<file path="config.mk">
export PLATFORM = asap7
export DESIGN_NAME = fetch_queue_ctrl_flat
export DESIGN_NICKNAME = d
export VERILOG_FILES = /design/src/rtl/fetch_queue_ctrl_if.sv /design/src/rtl/fetch_queue_ctrl.sv /design/src/flat_wrapper.sv
export SDC_FILE = /design/constraint.sdc
export NUM_CORES = 1
export LEC_CHECK = 0
export BUFFER_PORTS_ARGS = -buffer_cell BUFx3_ASAP7_75t_R
export CAP_MARGIN = 20
export CORE_ASPECT_RATIO = 1.25
export CORE_MARGIN = 2.5
export CORE_UTILIZATION = 40
export CORNER = BC
export CTS_CLUSTER_DIAMETER = 15
export CTS_CLUSTER_SIZE = 40
export DETAILED_ROUTE_END_ITERATION = 6
export GPL_TIMING_DRIVEN = 0
export PLACE_DENSITY = 0.73
export SLEW_MARGIN = 40
export SYNTH_ARGS = -nofsm -noshare
export SYNTH_HDL_FRONTEND = slang
export SYNTH_SLANG_ARGS = --single-unit
</file>
<file path="constraint.sdc">
# times in ps, capacitances in fF
create_clock -name clk -period 610 [get_ports clk]
set_clock_uncertainty 5 [all_clocks]
set_input_delay 30.5 -clock clk [delete_from_list [all_inputs] [get_ports clk]]
set_output_delay 30.5 -clock clk [all_outputs]
set_load 0.5 [all_outputs]
</file>
<file path="src/rtl/fetch_queue_ctrl_if.sv">
// Fetch queue controller bus: start/redirect control, imem handshake,
// queue storage pointers and occupancy status.
interface fetch_queue_ctrl_if #(
    parameter int unsigned AW  = 3,
    parameter int unsigned PCW = 32
);
    logic           start;
    logic           redirect;
    logic [PCW-1:0] redirect_pc;
    logic           imem_req;
    logic [PCW-1:0] imem_addr;
    logic           imem_gnt;
    logic           imem_rvalid;
    logic           wr_en;
    logic [AW-1:0]  wr_ptr;
    logic [AW-1:0]  rd_ptr;
    logic           deq;
    logic           deq_valid;
    logic [AW:0]    count;
    logic           full;
    logic           empty;

    modport master (
        input  start, redirect, redirect_pc, imem_gnt, imem_rvalid, deq,
        output imem_req, imem_addr, wr_en, wr_ptr, rd_ptr, deq_valid, count, full, empty
    );

    modport slave (
        output start, redirect, redirect_pc, imem_gnt, imem_rvalid, deq,
        input  imem_req, imem_addr, wr_en, wr_ptr, rd_ptr, deq_valid, count, full, empty
    );
endinterface

</file>
<file path="src/rtl/fetch_queue_ctrl.sv">
// Instruction fetch queue sequencer: one-outstanding imem fetches, fetch PC,
// queue pointers/occupancy; redirect flushes the queue and drops in-flight data.
module fetch_queue_ctrl #(
    parameter int unsigned    DEPTH  = 8,
    parameter int unsigned    AW     = $clog2(DEPTH),
    parameter int unsigned    PCW    = 32,
    parameter int unsigned    INC    = 4,
    parameter logic [PCW-1:0] RST_PC = '0
) (
    input  logic              clk,
    input  logic              rst,
    fetch_queue_ctrl_if.master bus
);
    localparam int unsigned CW = AW + 1;

    typedef enum logic [1:0] {
        S_IDLE  = 2'd0,
        S_REQ   = 2'd1,
        S_WAIT  = 2'd2,
        S_FLUSH = 2'd3
    } state_e;

    state_e         state_q;
    logic [PCW-1:0] pc_q;
    logic [AW-1:0]  wr_ptr_q;
    logic [AW-1:0]  rd_ptr_q;
    logic [CW-1:0]  count_q;

    logic full_c;
    logic empty_c;
    logic req_c;
    logic wr_c;
    logic deq_c;

    // Status decodes straight from the occupancy register.
    assign full_c  = (count_q == CW'(DEPTH));
    assign empty_c = (count_q == '0);

    // Never request into a full queue; a response is only written in WAIT.
    assign req_c = (state_q == S_REQ) && !full_c && !bus.redirect;
    assign wr_c  = (state_q == S_WAIT) && bus.imem_rvalid && !bus.redirect;
    assign deq_c = bus.deq && !empty_c && !bus.redirect;

    assign bus.imem_req  = req_c;
    assign bus.imem_addr = pc_q;
    assign bus.wr_en     = wr_c;
    assign bus.wr_ptr    = wr_ptr_q;
    assign bus.rd_ptr    = rd_ptr_q;
    assign bus.count     = count_q;
    assign bus.full      = full_c;
    assign bus.empty     = empty_c;
    assign bus.deq_valid = !empty_c;

    always_ff @(posedge clk) begin
        if (rst) begin
            state_q  <= S_IDLE;
            pc_q     <= RST_PC;
            wr_ptr_q <= '0;
            rd_ptr_q <= '0;
            count_q  <= '0;
        end else if (bus.redirect) begin
            pc_q     <= bus.redirect_pc;
            wr_ptr_q <= '0;
            rd_ptr_q <= '0;
            count_q  <= '0;
            // An outstanding response must still be absorbed before re-requesting.
            case (state_q)
                S_WAIT, S_FLUSH: state_q <= bus.imem_rvalid ? S_REQ : S_FLUSH;
                default:         state_q <= state_q;
            endcase
        end else begin
            case (state_q)
                S_IDLE: begin
                    if (bus.start) state_q <= S_REQ;
                end
                S_REQ: begin
                    if (req_c && bus.imem_gnt) begin
                        pc_q    <= pc_q + PCW'(INC);
                        state_q <= S_WAIT;
                    end
                end
                S_WAIT, S_FLUSH: begin
                    if (bus.imem_rvalid) state_q <= S_REQ;
                end
                default: state_q <= S_IDLE;
            endcase

            if (wr_c)  wr_ptr_q <= wr_ptr_q + AW'(1);
            if (deq_c) rd_ptr_q <= rd_ptr_q + AW'(1);

            if (wr_c && !deq_c) begin
                count_q <= count_q + CW'(1);
            end else if (!wr_c && deq_c) begin
                count_q <= count_q - CW'(1);
            end
        end
    end
endmodule

</file>
<file path="src/flat_wrapper.sv">
// flat-port wrapper written by rule: the top's interface ports become plain ports
module fetch_queue_ctrl_flat 
#(
    parameter int unsigned    DEPTH  = 8,
    parameter int unsigned    AW     = $clog2(DEPTH),
    parameter int unsigned    PCW    = 32,
    parameter int unsigned    INC    = 4,
    parameter logic [PCW-1:0] RST_PC = '0
)
  (clk, rst, bus_start, bus_redirect, bus_redirect_pc, bus_imem_gnt, bus_imem_rvalid, bus_deq, bus_imem_req, bus_imem_addr, bus_wr_en, bus_wr_ptr, bus_rd_ptr, bus_deq_valid, bus_count, bus_full, bus_empty);
  fetch_queue_ctrl_if #(.AW(AW), .PCW(PCW)) bus_i ();
  input  logic clk;
  input  logic rst;
  input wire logic [$bits(bus_i.start)-1:0] bus_start;
  input wire logic [$bits(bus_i.redirect)-1:0] bus_redirect;
  input wire logic [$bits(bus_i.redirect_pc)-1:0] bus_redirect_pc;
  input wire logic [$bits(bus_i.imem_gnt)-1:0] bus_imem_gnt;
  input wire logic [$bits(bus_i.imem_rvalid)-1:0] bus_imem_rvalid;
  input wire logic [$bits(bus_i.deq)-1:0] bus_deq;
  output wire logic [$bits(bus_i.imem_req)-1:0] bus_imem_req;
  output wire logic [$bits(bus_i.imem_addr)-1:0] bus_imem_addr;
  output wire logic [$bits(bus_i.wr_en)-1:0] bus_wr_en;
  output wire logic [$bits(bus_i.wr_ptr)-1:0] bus_wr_ptr;
  output wire logic [$bits(bus_i.rd_ptr)-1:0] bus_rd_ptr;
  output wire logic [$bits(bus_i.deq_valid)-1:0] bus_deq_valid;
  output wire logic [$bits(bus_i.count)-1:0] bus_count;
  output wire logic [$bits(bus_i.full)-1:0] bus_full;
  output wire logic [$bits(bus_i.empty)-1:0] bus_empty;
  assign bus_i.start = bus_start;
  assign bus_i.redirect = bus_redirect;
  assign bus_i.redirect_pc = bus_redirect_pc;
  assign bus_i.imem_gnt = bus_imem_gnt;
  assign bus_i.imem_rvalid = bus_imem_rvalid;
  assign bus_i.deq = bus_deq;
  assign bus_imem_req = bus_i.imem_req;
  assign bus_imem_addr = bus_i.imem_addr;
  assign bus_wr_en = bus_i.wr_en;
  assign bus_wr_ptr = bus_i.wr_ptr;
  assign bus_rd_ptr = bus_i.rd_ptr;
  assign bus_deq_valid = bus_i.deq_valid;
  assign bus_count = bus_i.count;
  assign bus_full = bus_i.full;
  assign bus_empty = bus_i.empty;
  fetch_queue_ctrl #(.DEPTH(DEPTH), .AW(AW), .PCW(PCW), .INC(INC), .RST_PC(RST_PC)) u_core (.clk(clk), .rst(rst), .bus(bus_i));
endmodule
</file>
* Yosys cells after proc, flatten, opt, wreduce, memory -nomap -nowiden
Cells that the tools add are included.
Operators by class: equality and inequality tests 8, mux-type cells 12, add/subtract/negate cells 5, reductions and logical operators 23
Operator list (count):
- 32-bit 2-to-1 mux | 3
- 32-bit by 3-bit adder with 32-bit output, second input constant | 1
- 2-bit 2-to-1 mux | 6
- 1-bit logical AND | 9
- 3-bit != test, second input constant | 3
- 4-bit 2-to-1 mux | 2
- 3-bit by 1-bit adder with 3-bit output, second input constant | 2
- 2-bit case mux with 3 select lines | 1
- 2-bit nonzero test | 3
- 1-bit logical NOT | 5
- 4-bit by 1-bit adder with 4-bit output, second input constant | 1
- 2-bit equality test, second input constant | 2
- 4-bit equality test, second input constant | 1
- 4-bit logical NOT | 1
- 4-bit AND reduction | 1
- 2-bit OR reduction | 2
- 4-bit by 1-bit subtractor with 4-bit output, second input constant | 1
- 2-bit by 1-bit equality test with 1-bit output, second input constant | 1
- 2-bit logical NOT | 1
- 2-bit by 1-bit != test with 1-bit output, second input constant | 1
- 2-bit AND reduction | 1
Storage, ports and cells: output and inout port bits 47, bits in registers 44, word-level logic and storage cells 53, input port bits 39

* Longest topological paths before layout
Gate-level depths: netlist of the first run.
depth after elaboration 8, depth in mapped cells 9, depth with buffers taken out 8

* Worst setup path before layout of the first run
OpenSTA, ideal clock, no wires.
path type register to register, from register u_core.count_q[2], in the netlist u_core.bus.count[2], to register u_core.count_q[2], in the netlist u_core.bus.count[2], cell stages (with the launch flop) 10, clock period less this slack 229.9 ps, data arrival time 209.9 ps, data required time 590.0 ps, path slack 380.1 ps, cells stage by stage DFFHQNx1 > AND4x1 > BUFx2 > OA211x2 > INVx1 > FAx1 > OA21x2 > AO32x1 > XNOR2x2 > AND2x2
Between the ends: word-level cells in the longest chain between the ends 7, elaborated cells between the ends (all ways) 12, those cells by class 2 x add/sub; 2 x mux; 8 x reduce/logical
RTL lines:
- from (decl) | RTL line fetch_queue_ctrl.sv:27 | logic [CW-1:0] count_q;
- from (signal assigned) | RTL line fetch_queue_ctrl.sv:92 | count_q <= count_q + CW'(1);
- from (signal assigned) | RTL line fetch_queue_ctrl.sv:94 | count_q <= count_q - CW'(1);
- 4-bit logical NOT (*) | RTL line fetch_queue_ctrl.sv:37 | assign empty_c = (count_q == '0);
- via bus_empty | RTL line flat_wrapper.sv:28 | output wire logic [$bits(bus_i.empty)-1:0] bus_empty;
- 1-bit logical NOT (*) | RTL line fetch_queue_ctrl.sv:42 | assign deq_c = bus.deq && !empty_c && !bus.redirect;
- 1-bit logical AND (*) (2 in series) | RTL line fetch_queue_ctrl.sv:42
- 1-bit logical NOT | RTL line fetch_queue_ctrl.sv:91 | if (wr_c && !deq_c) begin
- 1-bit logical AND | RTL line fetch_queue_ctrl.sv:91
- 4-bit 2-to-1 mux / 2-bit nonzero test (equally long branches)
Mark *: on every way through the listed nets, which the timed path passes. The rest lies on a longest branch. The select of a mux whose other input is x is not followed. A chain may end at the register's enable or synchronous reset.

* Worst setup path in the final report of the first run
from register u_core.count_q[2], in the netlist u_core.bus.count[2], to register u_core.count_q[2], in the netlist u_core.bus.count[2]
Between the ends: word-level cells in the longest chain between the ends 7, elaborated cells between the ends (all ways) 12, those cells by class 2 x add/sub; 2 x mux; 8 x reduce/logical
RTL lines:
- parallel branches: the longest is 7 deep, another holds 4-bit by 1-bit subtractor with 4-bit output
Parallel ways; which one is timed is not known. The select of a mux whose other input is x is not followed.

==> results of run 1 <==
-- metrics by stage --
| step | hold WS [ps] | std cells | setup slack (ps) | area, µm² | utilization [%] |
|---|---|---|---|---|---|
| floorplan | 28.4 | 343 | 380 | 41.2 | - |
| global placement | 40.4 | 509 | 372 | 51.0 | 51.1 |
| detailed placement | 40.8 | 509 | 370 | 51.0 | 51.1 |
| CTS | 0.245 | 526 | 375 | 52.9 | 53.0 |
| global route | 0.0304 | 526 | 366 | 52.9 | 53.0 |
| finish | 1.16 | 526 | 374 | 52.9 | 53.0 |
-- registers in the layout, indices dropped and copies added (netlist names) --
register              flops
u_core.bus.count          4
u_core.bus.imem_addr     32
u_core.bus.rd_ptr         3
u_core.bus.wr_ptr         3
u_core.state_q            2
-- cell usage after synthesis (3+ instances only) --
cell type,instances,area [µm²]
NAND2x1_ASAP7_75t_R,15,1.31
OAI21x1_ASAP7_75t_R,3,0.350
AND4x1_ASAP7_75t_R,4,0.408
NAND3x1_ASAP7_75t_R,3,0.481
OR2x2_ASAP7_75t_R,8,0.700
AO32x1_ASAP7_75t_R,4,0.467
DFFHQNx1_ASAP7_75t_R,44,12.8
XNOR2x2_ASAP7_75t_R,15,2.41
NOR3x1_ASAP7_75t_R,4,0.642
AND2x2_ASAP7_75t_R,17,1.49
BUFx2_ASAP7_75t_R,17,1.24
NOR2x1_ASAP7_75t_R,8,0.700
OR4x1_ASAP7_75t_R,22,2.25
AND3x1_ASAP7_75t_R,18,1.57
AO21x1_ASAP7_75t_R,9,0.787
INVx1_ASAP7_75t_R,56,2.45
AO22x1_ASAP7_75t_R,4,0.525
OR5x1_ASAP7_75t_R,8,0.933
OR3x1_ASAP7_75t_R,25,2.19
OA21x2_ASAP7_75t_R,16,1.63
OA211x2_ASAP7_75t_R,11,1.28
AND5x1_ASAP7_75t_R,5,0.583
AOI21x1_ASAP7_75t_R,5,0.583
-- layout make-up --
| type | count | area, µm² | area share, % |
|---|---|---|---|
| well taps | 82 | 2.39 | 4.52 |
| repair buffers | 93 | 8.00 | 15.1 |
| clock buffers | 7 | 1.18 | 2.23 |
| flip-flops and latches | 44 | 12.8 | 24.3 |
| clock inverters | 1 | 0.0729 | 0.138 |
| multi-input cells | 222 | 24.2 | 45.9 |
| plain buffers | 21 | 1.71 | 3.23 |
| inverters | 56 | 2.45 | 4.63 |
-- critical path, cell delays in order, from the launching register on --
cell and delay (ps):
DFFHQNx1_ASAP7_75t_R 50, AND4x1_ASAP7_75t_R 26, BUFx2_ASAP7_75t_R 19, OA211x2_ASAP7_75t_R 26, INVx1_ASAP7_75t_R 10, FAx1_ASAP7_75t_R 20
OA21x2_ASAP7_75t_R 19, AO32x1_ASAP7_75t_R 19, XNOR2x2_ASAP7_75t_R 21, AND2x2_ASAP7_75t_R 14
-- power groups by stage --
stage / registers (mW) / logic, mW / clock network, mW
3_5_place_dp: 0.125 / 0.0506 / 0
3_3_place_gp: 0.124 / 0.0503 / 0
6_report: 0.121 / 0.0514 / 0.0927
4_1_cts: 0.121 / 0.0521 / 0.0929
2_1_floorplan: 0.124 / 0.0308 / 0
5_1_grt: 0.121 / 0.0542 / 0.0959
-- worst paths after layout --
| kind | start | endpoint |
|---|---|---|
| max | u_core.bus.count[2]$_SDFFE_PP0P_ | u_core.bus.count[2]$_SDFFE_PP0P_ |
| min | bus_redirect_pc[5] | u_core.bus.imem_addr[5]$_SDFFE_PP0P_ |
| max reg2reg | u_core.bus.count[2]$_SDFFE_PP0P_ | u_core.bus.count[2]$_SDFFE_PP0P_ |
| min reg2reg | u_core.state_q[0]$_SDFFE_PP0P_ | u_core.state_q[0]$_SDFFE_PP0P_ |
-- cells by family (layout without fill, tap and decap cells) --
kind of cell | Yosys count | count (layout) | synth area share, %
fa+ha+maj | 1 | 1 | 0.495
compound gates | 62 | 62 | 18.1
simple gates | 142 | 142 | 33.6
flops | 44 | 44 | 31.1
xor+xnor | 17 | 17 | 6.68
buf+inv | 77 | 178 | 10.1
-- layer usage --
| layer | wire, µm | vias to the layer above |
|---|---|---|
| M1 | - | 1392 |
| M2 | 370 | 1855 |
| M3 | 545 | 215 |
| M4 | 159 | 53 |
| M5 | 75 | 0 |
| M6 | 0 | 0 |
| M7 | 0 | - |
-- repair_timing --
action / 4_1_cts / 5_1_grt
endpoints found under the hold margin: 9 / 0
hold buffers: 9 / 0
resized for setup: 0 / 0
==> results.sh, run 1 <==
export IMPL_netlist_area_before_placement_um2=41.2
export IMPL_required_time_reported_for_the_critical_path_endpoint_ps=643
export IMPL_layout_cell_share_with_drive_strength_beyond_1_pct=44.6
export IMPL_use_m2_pct=10.4
export IMPL_grt_remaining_overflow=0
export IMPL_hpwlAfterDp_um=920
export IMPL_grt_pass1_vias=3442
export IMPL_fin_nets=483
export IMPL_run_status="finished clean"
export IMPL_worst_ir_drop_vdd_mv=1.71
export IMPL_timing_hold_worst_class="in -> reg"
export IMPL_fin_tns_setup_ps=0
export IMPL_busiest_grt_layer="M3"
export IMPL_synthesis_warning_total=1
export IMPL_clock_power_share_pct=35.0
export IMPL_post_cts_setup_buffer_count=0
export IMPL_cts_htree_levels=2
export IMPL_rsz0062_at_grt="no"
export IMPL_reg2regPathDepth=9
export IMPL_initial_core_util_pct=41.3
export IMPL_wl_per_cell_um=2.19
export IMPL_clk_path_buf_depth=2
export IMPL_power_total_mw=0.265
export IMPL_drc=0
export IMPL_mostFrequentLayoutCell="BUFx3_ASAP7_75t_R"
export IMPL_final_hold_viol_count=0
export IMPL_postRouteAntennaNets=0
export IMPL_worst_skew_pair_late_latency_ps=44
export IMPL_swShare_pct=25.5
export IMPL_maxCapViolations=0
export IMPL_die_width_um=14.1
export IMPL_timing_worst_slew_pin_value_ps=52.5
export IMPL_arrival_ps=269
export IMPL_grt_use_total_pct=5.97
export IMPL_globalRoutem3Util_pct=12.2
export IMPL_grt_use_m4_pct=4.16
export IMPL_mappedNetlistNets=383
export IMPL_commonest_cells_after_routing_fill_and_taps_aside="86 x BUFx3_ASAP7_75t_R, 56 x INVx1_ASAP7_75t_R, 44 x DFFHQNx1_ASAP7_75t_R, 26 x BUFx2_ASAP7_75t_R, 25 x OR3x1_ASAP7_75t_R"
export IMPL_totalWireLength_um=1150
export IMPL_internal_power_mw=0.197
export IMPL_finalCritPeriodShare_pct=38.7
export IMPL_r2r_slack_ps=374
export IMPL_inserted_clock_buffers=5
export IMPL_timing_max_slew_rel_slack_pct=83.6
export IMPL_tritoncts_clock_tree="built"
export IMPL_routed_via_count=3515
export IMPL_pin_count=86
export IMPL_syn_avg_cell_area_um2=0.120
export IMPL_yosysSeqAreaShare_pct=31.1
export IMPL_rows=41
export IMPL_first_pass_iters=4
export IMPL_synth_ff_latch_count=44
export IMPL_number_of_fill_cells=586
export IMPL_proportion_of_power_drawn_by_combinational_gates_pct=19.4
export IMPL_final_period_minus_worst_setup_slack_ps=236
export IMPL_ys_async_sr_fraction_pct=0
export IMPL_hold_path_depth=3
export IMPL_clk_transition_reported_paths_ps=21
export IMPL_setup_worst_path_end_class="flop"
export IMPL_static_leakage_power_nw=34.6
export IMPL_power_switching_mw=0.0676
export IMPL_timing_worst_setup_path_type="reg -> reg"
export IMPL_antennaDiodeCount=0
export IMPL_slew_viol_final=0
export IMPL_place_port_buffers=84
export IMPL_synthFlopType="DFFHQNx1_ASAP7_75t_R"
export IMPL_floorplan_die_height_um=16.4
export IMPL_vias_per_cell=6.68
export IMPL_post_synth_inst_count=343
export IMPL_cts_root_buf="BUFx4_ASAP7_75t_R"
export IMPL_start_kind="flop"
export IMPL_power_frac_seq_pct=45.5
export IMPL_path_max_fanout=5
export IMPL_total_setup_violations_reported_at_the_end_of_the_flow=0
export IMPL_dr_first_iter_drc_count=95
export IMPL_synth_cell_type_count=39
export IMPL_grt_start_max_net_pins=15
export IMPL_clkSinkCount=44
export IMPL_synthToLayoutAreaGrowth_pct=28.3
export IMPL_core_area_um2=99.8
export IMPL_achievable_frequency_mhz=4230
export IMPL_global_placement_routability_congestion=0.579
export IMPL_grt_pass1_wl_um=1740
export IMPL_pwr_cell_area_mw_per_mm2=5000
export IMPL_fp_dieArea_um2=230
(Power assumes the default switching activity.)
==> run 2, diff against run 1 <==
--- a/config.mk
+++ b/config.mk
@@ -15,7 +15,7 @@
 export CTS_CLUSTER_SIZE = 40
 export DETAILED_ROUTE_END_ITERATION = 6
 export GPL_TIMING_DRIVEN = 0
-export PLACE_DENSITY = 0.73
+export PLACE_DENSITY = 0.76
 export SLEW_MARGIN = 40
 export SYNTH_ARGS = -nofsm -noshare
 export SYNTH_HDL_FRONTEND = slang
==> constraint.sdc (replaced) <==
# times in ps, capacitances in fF
create_clock -name clk -period 213 [get_ports clk]
set_clock_uncertainty 5 [all_clocks]
set_input_delay 10.65 -clock clk [delete_from_list [all_inputs] [get_ports clk]]
set_output_delay 10.65 -clock clk [all_outputs]
set_load 0.5 [all_outputs]
==> run 2 against run 1 <==
Net effect:
- critical path depth unchanged
- register-to-register slack got worse by 380 ps
- global-route usage increased by 0.51 points
- clock power increased to 2.6 times the previous value
- clock-buffer cell count increased by 1
- power increased to 2.9 times the previous value
- wire length increased by 8.1%
- die area unchanged
- the run now ends with negative setup slack unresolved
- sequential share of layout area decreased by 2.5 points
- non-clock buffer count increased by 79
- largest cell class unchanged
==> results.sh, run 2 (synthesis gave the netlist of run 1 again) <==
export IMPL_run_status="finished with violations"
export IMPL_violations="negative setup slack"
export IMPL_setup_worst_path_end_class="flop"
export IMPL_commonest_cells_after_routing_fill_and_taps_aside="113 x BUFx3_ASAP7_75t_R, 75 x BUFx2_ASAP7_75t_R, 55 x INVx1_ASAP7_75t_R, 40 x DFFHQNx1_ASAP7_75t_R, 25 x OR3x1_ASAP7_75t_R"
export IMPL_power_total_mw=0.766
export IMPL_fin_nets=562
export IMPL_cts_htree_levels=2
export IMPL_path_max_fanout=2
export IMPL_r2r_slack_ps=-1
export IMPL_first_pass_iters=4
export IMPL_crit_path_cell_trace="AND4x1, BUFx3, OA211x2, INVx2, FAx1, OA21x2, AO32x1, XNOR2x2, AND2x2"
export IMPL_hpwlAfterDp_um=926
export IMPL_antennaDiodeCount=0
export IMPL_dr_first_iter_drc_count=82
export IMPL_wl_per_cell_um=2.05
export IMPL_synthToLayoutAreaGrowth_pct=43.7
export IMPL_timing_worst_slew_pin_value_ps=52.3
export IMPL_number_of_fill_cells=548
export IMPL_static_leakage_power_nw=41.1
export IMPL_largest_register_ffs=32
export IMPL_setup_slack_after_placement_ps=-23.6
export IMPL_global_placement_routability_congestion=0.595
export IMPL_r2r_end="u_core.bus.count[2]$_SDFFE_PP0P_"
export IMPL_clk_path_buf_depth=2
export IMPL_grt_use_total_pct=6.48
export IMPL_maxCapViolations=0
export IMPL_core_area_um2=99.8
export IMPL_timing_hold_worst_class="in -> reg"
export IMPL_finalNonFillerCells=605
export IMPL_start_kind="flop"
export IMPL_whs_endpoint="u_core.bus.imem_addr[22]$_SDFFE_PP0P_"
export IMPL_worstReg2RegStart="u_core.bus.count[1]$_SDFFE_PP0P_"
export IMPL_grt_pass1_wl_um=1920
export IMPL_post_place_cells=509
export IMPL_area_taken_by_multi_input_logic_gates_um2=24.4
export IMPL_layout_cell_share_with_drive_strength_beyond_1_pct=54.3
export IMPL_pin_count=86
export IMPL_worst_skew_pair_late_latency_ps=43
export IMPL_mostFrequentLayoutCell="BUFx3_ASAP7_75t_R"
export IMPL_place_port_buffers=84
export IMPL_grt_remaining_overflow=0
export IMPL_post_route_util_pct=59.4
export IMPL_final_period_minus_worst_setup_slack_ps=214
export IMPL_final_seq_area_um2=12.9
export IMPL_slew_viol_final=0
export IMPL_vias_per_cell=6.45
export IMPL_m3_wirelength_um=608
export IMPL_achievable_frequency_mhz=4670
export IMPL_initial_core_util_pct=41.3
export IMPL_rsz0062_at_grt="yes"
export IMPL_totalWireLength_um=1240
export IMPL_inserted_clock_buffers=5
export IMPL_timing_max_slew_rel_slack_pct=83.7
export IMPL_path_depth=9
export IMPL_routed_via_count=3903
export IMPL_postRouteAntennaNets=0
export IMPL_hold_path_depth=4
export IMPL_final_hold_viol_count=0
export IMPL_timing_worst_setup_path_type="reg -> reg"
export IMPL_worst_ir_drop_vdd_mv=4.67
export IMPL_tritoncts_clock_tree="built"
export IMPL_finalCritPeriodShare_pct=101
export IMPL_floorplan_die_height_um=16.4
export IMPL_total_setup_violations_reported_at_the_end_of_the_flow=2
export IMPL_highest_signal_layer="M5"
export IMPL_pwr_cell_area_mw_per_mm2=12900
export IMPL_reg2regPathDepth=9
export IMPL_cts_root_buf="BUFx4_ASAP7_75t_R"
export IMPL_crit_buf_inv=2
export IMPL_wl_m2_um=403
export IMPL_die_width_um=14.1
export IMPL_required_time_reported_for_the_critical_path_endpoint_ps=246
export IMPL_arrival_ps=247
export IMPL_detailroute_wirelength_m4_um=175
export IMPL_cp_slowest_stage_delay_ps=42
export IMPL_grt_pass1_vias=3779
export IMPL_worst_hold_startpoint="bus_redirect_pc[22]"
export IMPL_clkSinkCount=44
export IMPL_crit_path_setup_slack_layout_ps=-1.33
export IMPL_grt_start_max_net_pins=14
export IMPL_clk_transition_reported_paths_ps=19
export IMPL_worst_path_max_delay_cell="DFFHQNx1_ASAP7_75t_R"
export IMPL_drc=0
export IMPL_rows=41
export IMPL_critPathTopFamily="compound AO/OA/AOI/OAI gates"
export IMPL_fp_dieArea_um2=230
export IMPL_fin_tns_setup_ps=-1.77
## run 2: where the power goes
part	switching, mW	leakage [nW]	internal [mW]
clock	0.107	0.924	0.131
combinational	0.0757	32.9	0.111
sequential	0.0147	7.31	0.327
total	0.197	41.1	0.568
## run 2: routing by layer
layer,track usage (%),up-vias
M7,0,-
M1,-,1550
M5,2.01,0
M6,0,0
M2,12.0,2036
M3,13.4,263
M4,4.16,54
## run 2: layout make-up
| type | instances | share of cell area [%] |
|---|---|---|
| timing repair buffer | 174 | 24.3 |
| sequential | 44 | 21.8 |
| clock buffer | 8 | 1.85 |
| tap | 82 | 4.04 |
| multi-input combinational | 222 | 41.1 |
| inverter | 56 | 4.16 |
| buffer | 19 | 2.83 |
## run 2: timing repair
action / 4_1_cts / 5_1_grt
setup buffers: 25 / 3
resized for setup: 4 / 7
hold endpoints to repair: 34 / 1
endpoints found under the setup margin: 8 / 17
pin swaps: 11 / 16
hold buffers: 62 / 1
## run 2: tightest hold or removal path, delay by kind of cell
| family | cells | cell delay (ps) |
|---|---|---|
| buffers and inverters | 2 | 22 |
| AND/OR/NAND/NOR | 2 | 30 |
## run 2: through the flow
step | hold WS, ps | area (µm²)
2_1_floorplan | 8.59 | 41.3
3_3_place_gp | 20.7 | 51.0
3_5_place_dp | 21.0 | 51.0
4_1_cts | 1.09 | 58.9
5_1_grt | 0.203 | 59.3
6_report | 1.06 | 59.3
## run 2: worst max-delay path by stage
stage | from | to | slack (ps)
floorplan | u_core.bus.count[0]$_SDFFE_PP0P_ | u_core.bus.count[2]$_SDFFE_PP0P_ | -13
global route | u_core.bus.count[1]$_SDFFE_PP0P_ | u_core.bus.count[2]$_SDFFE_PP0P_ | -7
CTS | u_core.bus.count[3]$_SDFFE_PP0P_ | u_core.bus.count[2]$_SDFFE_PP0P_ | -2
global placement | u_core.bus.count[0]$_SDFFE_PP0P_ | u_core.bus.count[2]$_SDFFE_PP0P_ | -21
detailed placement | u_core.bus.count[0]$_SDFFE_PP0P_ | u_core.bus.count[2]$_SDFFE_PP0P_ | -24
finish | u_core.bus.count[1]$_SDFFE_PP0P_ | u_core.bus.count[2]$_SDFFE_PP0P_ | -1
==> run 3, diff against run 2 <==
--- a/config.mk
+++ b/config.mk
@@ -7,15 +7,17 @@
 export LEC_CHECK = 0
 export BUFFER_PORTS_ARGS = -buffer_cell BUFx3_ASAP7_75t_R
 export CAP_MARGIN = 20
+export CELL_PAD_IN_SITES_DETAIL_PLACEMENT = 1
+export CELL_PAD_IN_SITES_GLOBAL_PLACEMENT = 1
 export CORE_ASPECT_RATIO = 1.25
 export CORE_MARGIN = 2.5
-export CORE_UTILIZATION = 40
+export CORE_UTILIZATION = 37
 export CORNER = BC
 export CTS_CLUSTER_DIAMETER = 15
 export CTS_CLUSTER_SIZE = 40
 export DETAILED_ROUTE_END_ITERATION = 6
 export GPL_TIMING_DRIVEN = 0
-export PLACE_DENSITY = 0.76
+export PLACE_DENSITY = 0.87
 export SLEW_MARGIN = 40
 export SYNTH_ARGS = -nofsm -noshare
 export SYNTH_HDL_FRONTEND = slang
==> run 3 against run 2 <==
Net effect:
- the flow still finishes with violations (negative setup slack)
- cell count grew 1.3%
- non-clock buffer count grew 6
- via count grew 1.3%
- power shrank 3.5%
- flip-flop and latch count is the same
- register-to-register slack lost 3 ps
- worst setup slack lost 2.5 ps
- die area grew 5.4%
- sequential share of layout area shrank 0.10 points
- critical path depth shrank 3
==> results.sh, run 3 (synthesis gave the netlist of run 1 again) <==
export IMPL_cts_htree_levels=2
export IMPL_layout_cell_share_with_drive_strength_beyond_1_pct=55.2
export IMPL_crit_path_cell_trace="OR4x1, OR5x2, BUFx3, OR4x1, XNOR2x2, AO22x2"
export IMPL_postRouteAntennaNets=0
export IMPL_rows=42
export IMPL_synthToLayoutAreaGrowth_pct=44.4
export IMPL_tritoncts_clock_tree="built"
export IMPL_fin_nets=568
export IMPL_stdcell_area_um2=59.5
export IMPL_timing_worst_setup_path_type="reg -> reg"
export IMPL_grt_remaining_overflow=0
export IMPL_run_status="finished with violations"
export IMPL_core_area_um2=107
export IMPL_worstReg2RegStart="u_core.bus.imem_addr[14]$_SDFFE_PP0P_"
export IMPL_slew_viol_final=0
export IMPL_whs_endpoint="u_core.bus.imem_addr[20]$_SDFFE_PP0P_"
export IMPL_worst_ir_drop_vdd_mv=4.18
export IMPL_hold_path_depth=4
export IMPL_fp_dieArea_um2=243
export IMPL_required_time_reported_for_the_critical_path_endpoint_ps=245
export IMPL_worst_hold_startpoint="bus_redirect_pc[20]"
export IMPL_postPlaceCellArea_um2=51.1
export IMPL_dr_first_iter_drc_count=46
export IMPL_cts_root_buf="BUFx4_ASAP7_75t_R"
export IMPL_die_width_um=14.4
export IMPL_grt_start_max_net_pins=14
export IMPL_place_port_buffers=84
export IMPL_floorplan_die_height_um=16.8
export IMPL_inserted_clock_buffers=5
export IMPL_initial_core_util_pct=38.7
export IMPL_mostFrequentLayoutCell="BUFx3_ASAP7_75t_R"
export IMPL_crit_path_setup_slack_layout_ps=-3.88
export IMPL_routed_via_count=3955
export IMPL_total_setup_violations_reported_at_the_end_of_the_flow=3
export IMPL_violations="negative setup slack"
export IMPL_number_of_fill_cells=818
export IMPL_r2r_slack_ps=-4
export IMPL_worst_skew_pair_late_latency_ps=43
export IMPL_rsz0062_at_grt="yes"
export IMPL_reg2regPathDepth=6
export IMPL_drc=0
export IMPL_arrival_ps=249
export IMPL_power_total_mw=0.739
export IMPL_start_kind="flop"
export IMPL_path_max_fanout=6
export IMPL_grt_pass1_wl_um=2150
export IMPL_r2r_end="u_core.bus.imem_addr[28]$_SDFFE_PP0P_"
export IMPL_achievable_frequency_mhz=4610
export IMPL_vias_per_cell=6.45
export IMPL_fin_tns_setup_ps=-7.76
export IMPL_final_period_minus_worst_setup_slack_ps=217
export IMPL_cp_slowest_stage_delay_ps=50
export IMPL_finalCritPeriodShare_pct=102
export IMPL_timing_hold_worst_class="in -> reg"
export IMPL_antennaDiodeCount=0
export IMPL_final_hold_viol_count=0
export IMPL_first_pass_iters=4
export IMPL_maxCapViolations=0
export IMPL_commonest_cells_after_routing_fill_and_taps_aside="116 x BUFx3_ASAP7_75t_R, 80 x BUFx2_ASAP7_75t_R, 55 x INVx1_ASAP7_75t_R, 40 x DFFHQNx1_ASAP7_75t_R, 25 x OR3x1_ASAP7_75t_R"
export IMPL_totalWireLength_um=1410
export IMPL_critPathTopFamily="simple AND/OR/NAND/NOR gates"
export IMPL_crit_buf_inv=1
export IMPL_grt_pass1_vias=4068
export IMPL_wl_per_cell_um=2.30
export IMPL_grt_use_total_pct=6.85
export IMPL_clk_transition_reported_paths_ps=21
export IMPL_post_route_util_pct=55.9
export IMPL_global_placement_routability_congestion=0.574
export IMPL_hpwlAfterDp_um=1000
export IMPL_timing_worst_slew_pin_value_ps=56.1
export IMPL_setup_worst_path_end_class="flop"
export IMPL_static_leakage_power_nw=41.3
export IMPL_pwr_cell_area_mw_per_mm2=12400
export IMPL_largest_register_ffs=32
export IMPL_timing_max_slew_rel_slack_pct=82.5
export IMPL_worst_path_max_delay_cell="DFFHQNx1_ASAP7_75t_R"
export IMPL_clkSinkCount=44
export IMPL_clk_path_buf_depth=2
export IMPL_critPathMostFrequentCell="OR4x1_ASAP7_75t_R"
export IMPL_pin_count=86
run 3: layer usage:
layer | global-route usage [%] | routed length (µm) | part of all wire [%]
M7 | 0 | 0 | 0
M6 | 0 | 0 | 0
M5 | 2.09 | 58 | 4.1
M4 | 3.74 | 161 | 11
M3 | 15.3 | 739 | 52
M2 | 12.0 | 451 | 32
run 3: final cells by class:
type / count / area (µm²) / area share, %
Sequential cell: 44 / 12.9 / 21.7
Multi-Input combinational cell: 222 / 24.3 / 40.9
Clock inverter: 1 / 0.0729 / 0.122
Clock buffer: 7 / 0.816 / 1.37
Buffer: 20 / 1.78 / 2.99
Inverter: 56 / 2.46 / 4.14
Timing Repair Buffer: 179 / 14.7 / 24.7
Tap cell: 84 / 2.45 / 4.11
run 3: what timing repair did:
action	4_1_cts	5_1_grt
hold endpoints to repair	34	0
setup buffers	23	7
pin swaps	7	14
hold buffers	65	0
gates resized for setup	6	7
endpoints found under the setup margin	9	11
run 3: worst max path at each step:
| stage | from | endpoint | slack (ps) | cells after the start |
|---|---|---|---|---|
| after floorplan | u_core.bus.count[0]$_SDFFE_PP0P_ | u_core.bus.count[2]$_SDFFE_PP0P_ | -13 | 9 |
| after global placement | u_core.bus.count[0]$_SDFFE_PP0P_ | u_core.bus.count[2]$_SDFFE_PP0P_ | -22 | 9 |
| after detailed placement | u_core.bus.count[0]$_SDFFE_PP0P_ | u_core.bus.count[2]$_SDFFE_PP0P_ | -23 | 9 |
| after CTS | u_core.bus.imem_addr[14]$_SDFFE_PP0P_ | u_core.bus.imem_addr[26]$_SDFFE_PP0P_ | -4 | 5 |
| after global routing | u_core.bus.imem_addr[14]$_SDFFE_PP0P_ | u_core.bus.imem_addr[28]$_SDFFE_PP0P_ | -7 | 6 |
| final | u_core.bus.imem_addr[14]$_SDFFE_PP0P_ | u_core.bus.imem_addr[28]$_SDFFE_PP0P_ | -4 | 6 |
run 3: through the flow:
stage	instances	hold WS, ps	setup WS, ps
global route	613	0.618	-7.16
finish	613	0.606	-3.88
floorplan	343	8.59	-12.8
detailed placement	511	21.2	-22.7
global placement	511	20.7	-21.8
CTS	606	0.0766	-4.49
run 3: power breakdown:
group | switching [mW] | internal [mW] | total, mW
Combinational | 0.0774 | 0.112 | 0.189
Sequential | 0.0156 | 0.327 | 0.342
Clock | 0.111 | 0.0966 | 0.208
run 3: worst reg2reg max path: stages, from the launching register on:
cell	delay (ps)
DFFHQNx1_ASAP7_75t_R	50
OR4x1_ASAP7_75t_R	33
OR5x2_ASAP7_75t_R	43
BUFx3_ASAP7_75t_R	18
OR4x1_ASAP7_75t_R	26
XNOR2x2_ASAP7_75t_R	21
AO22x2_ASAP7_75t_R	15
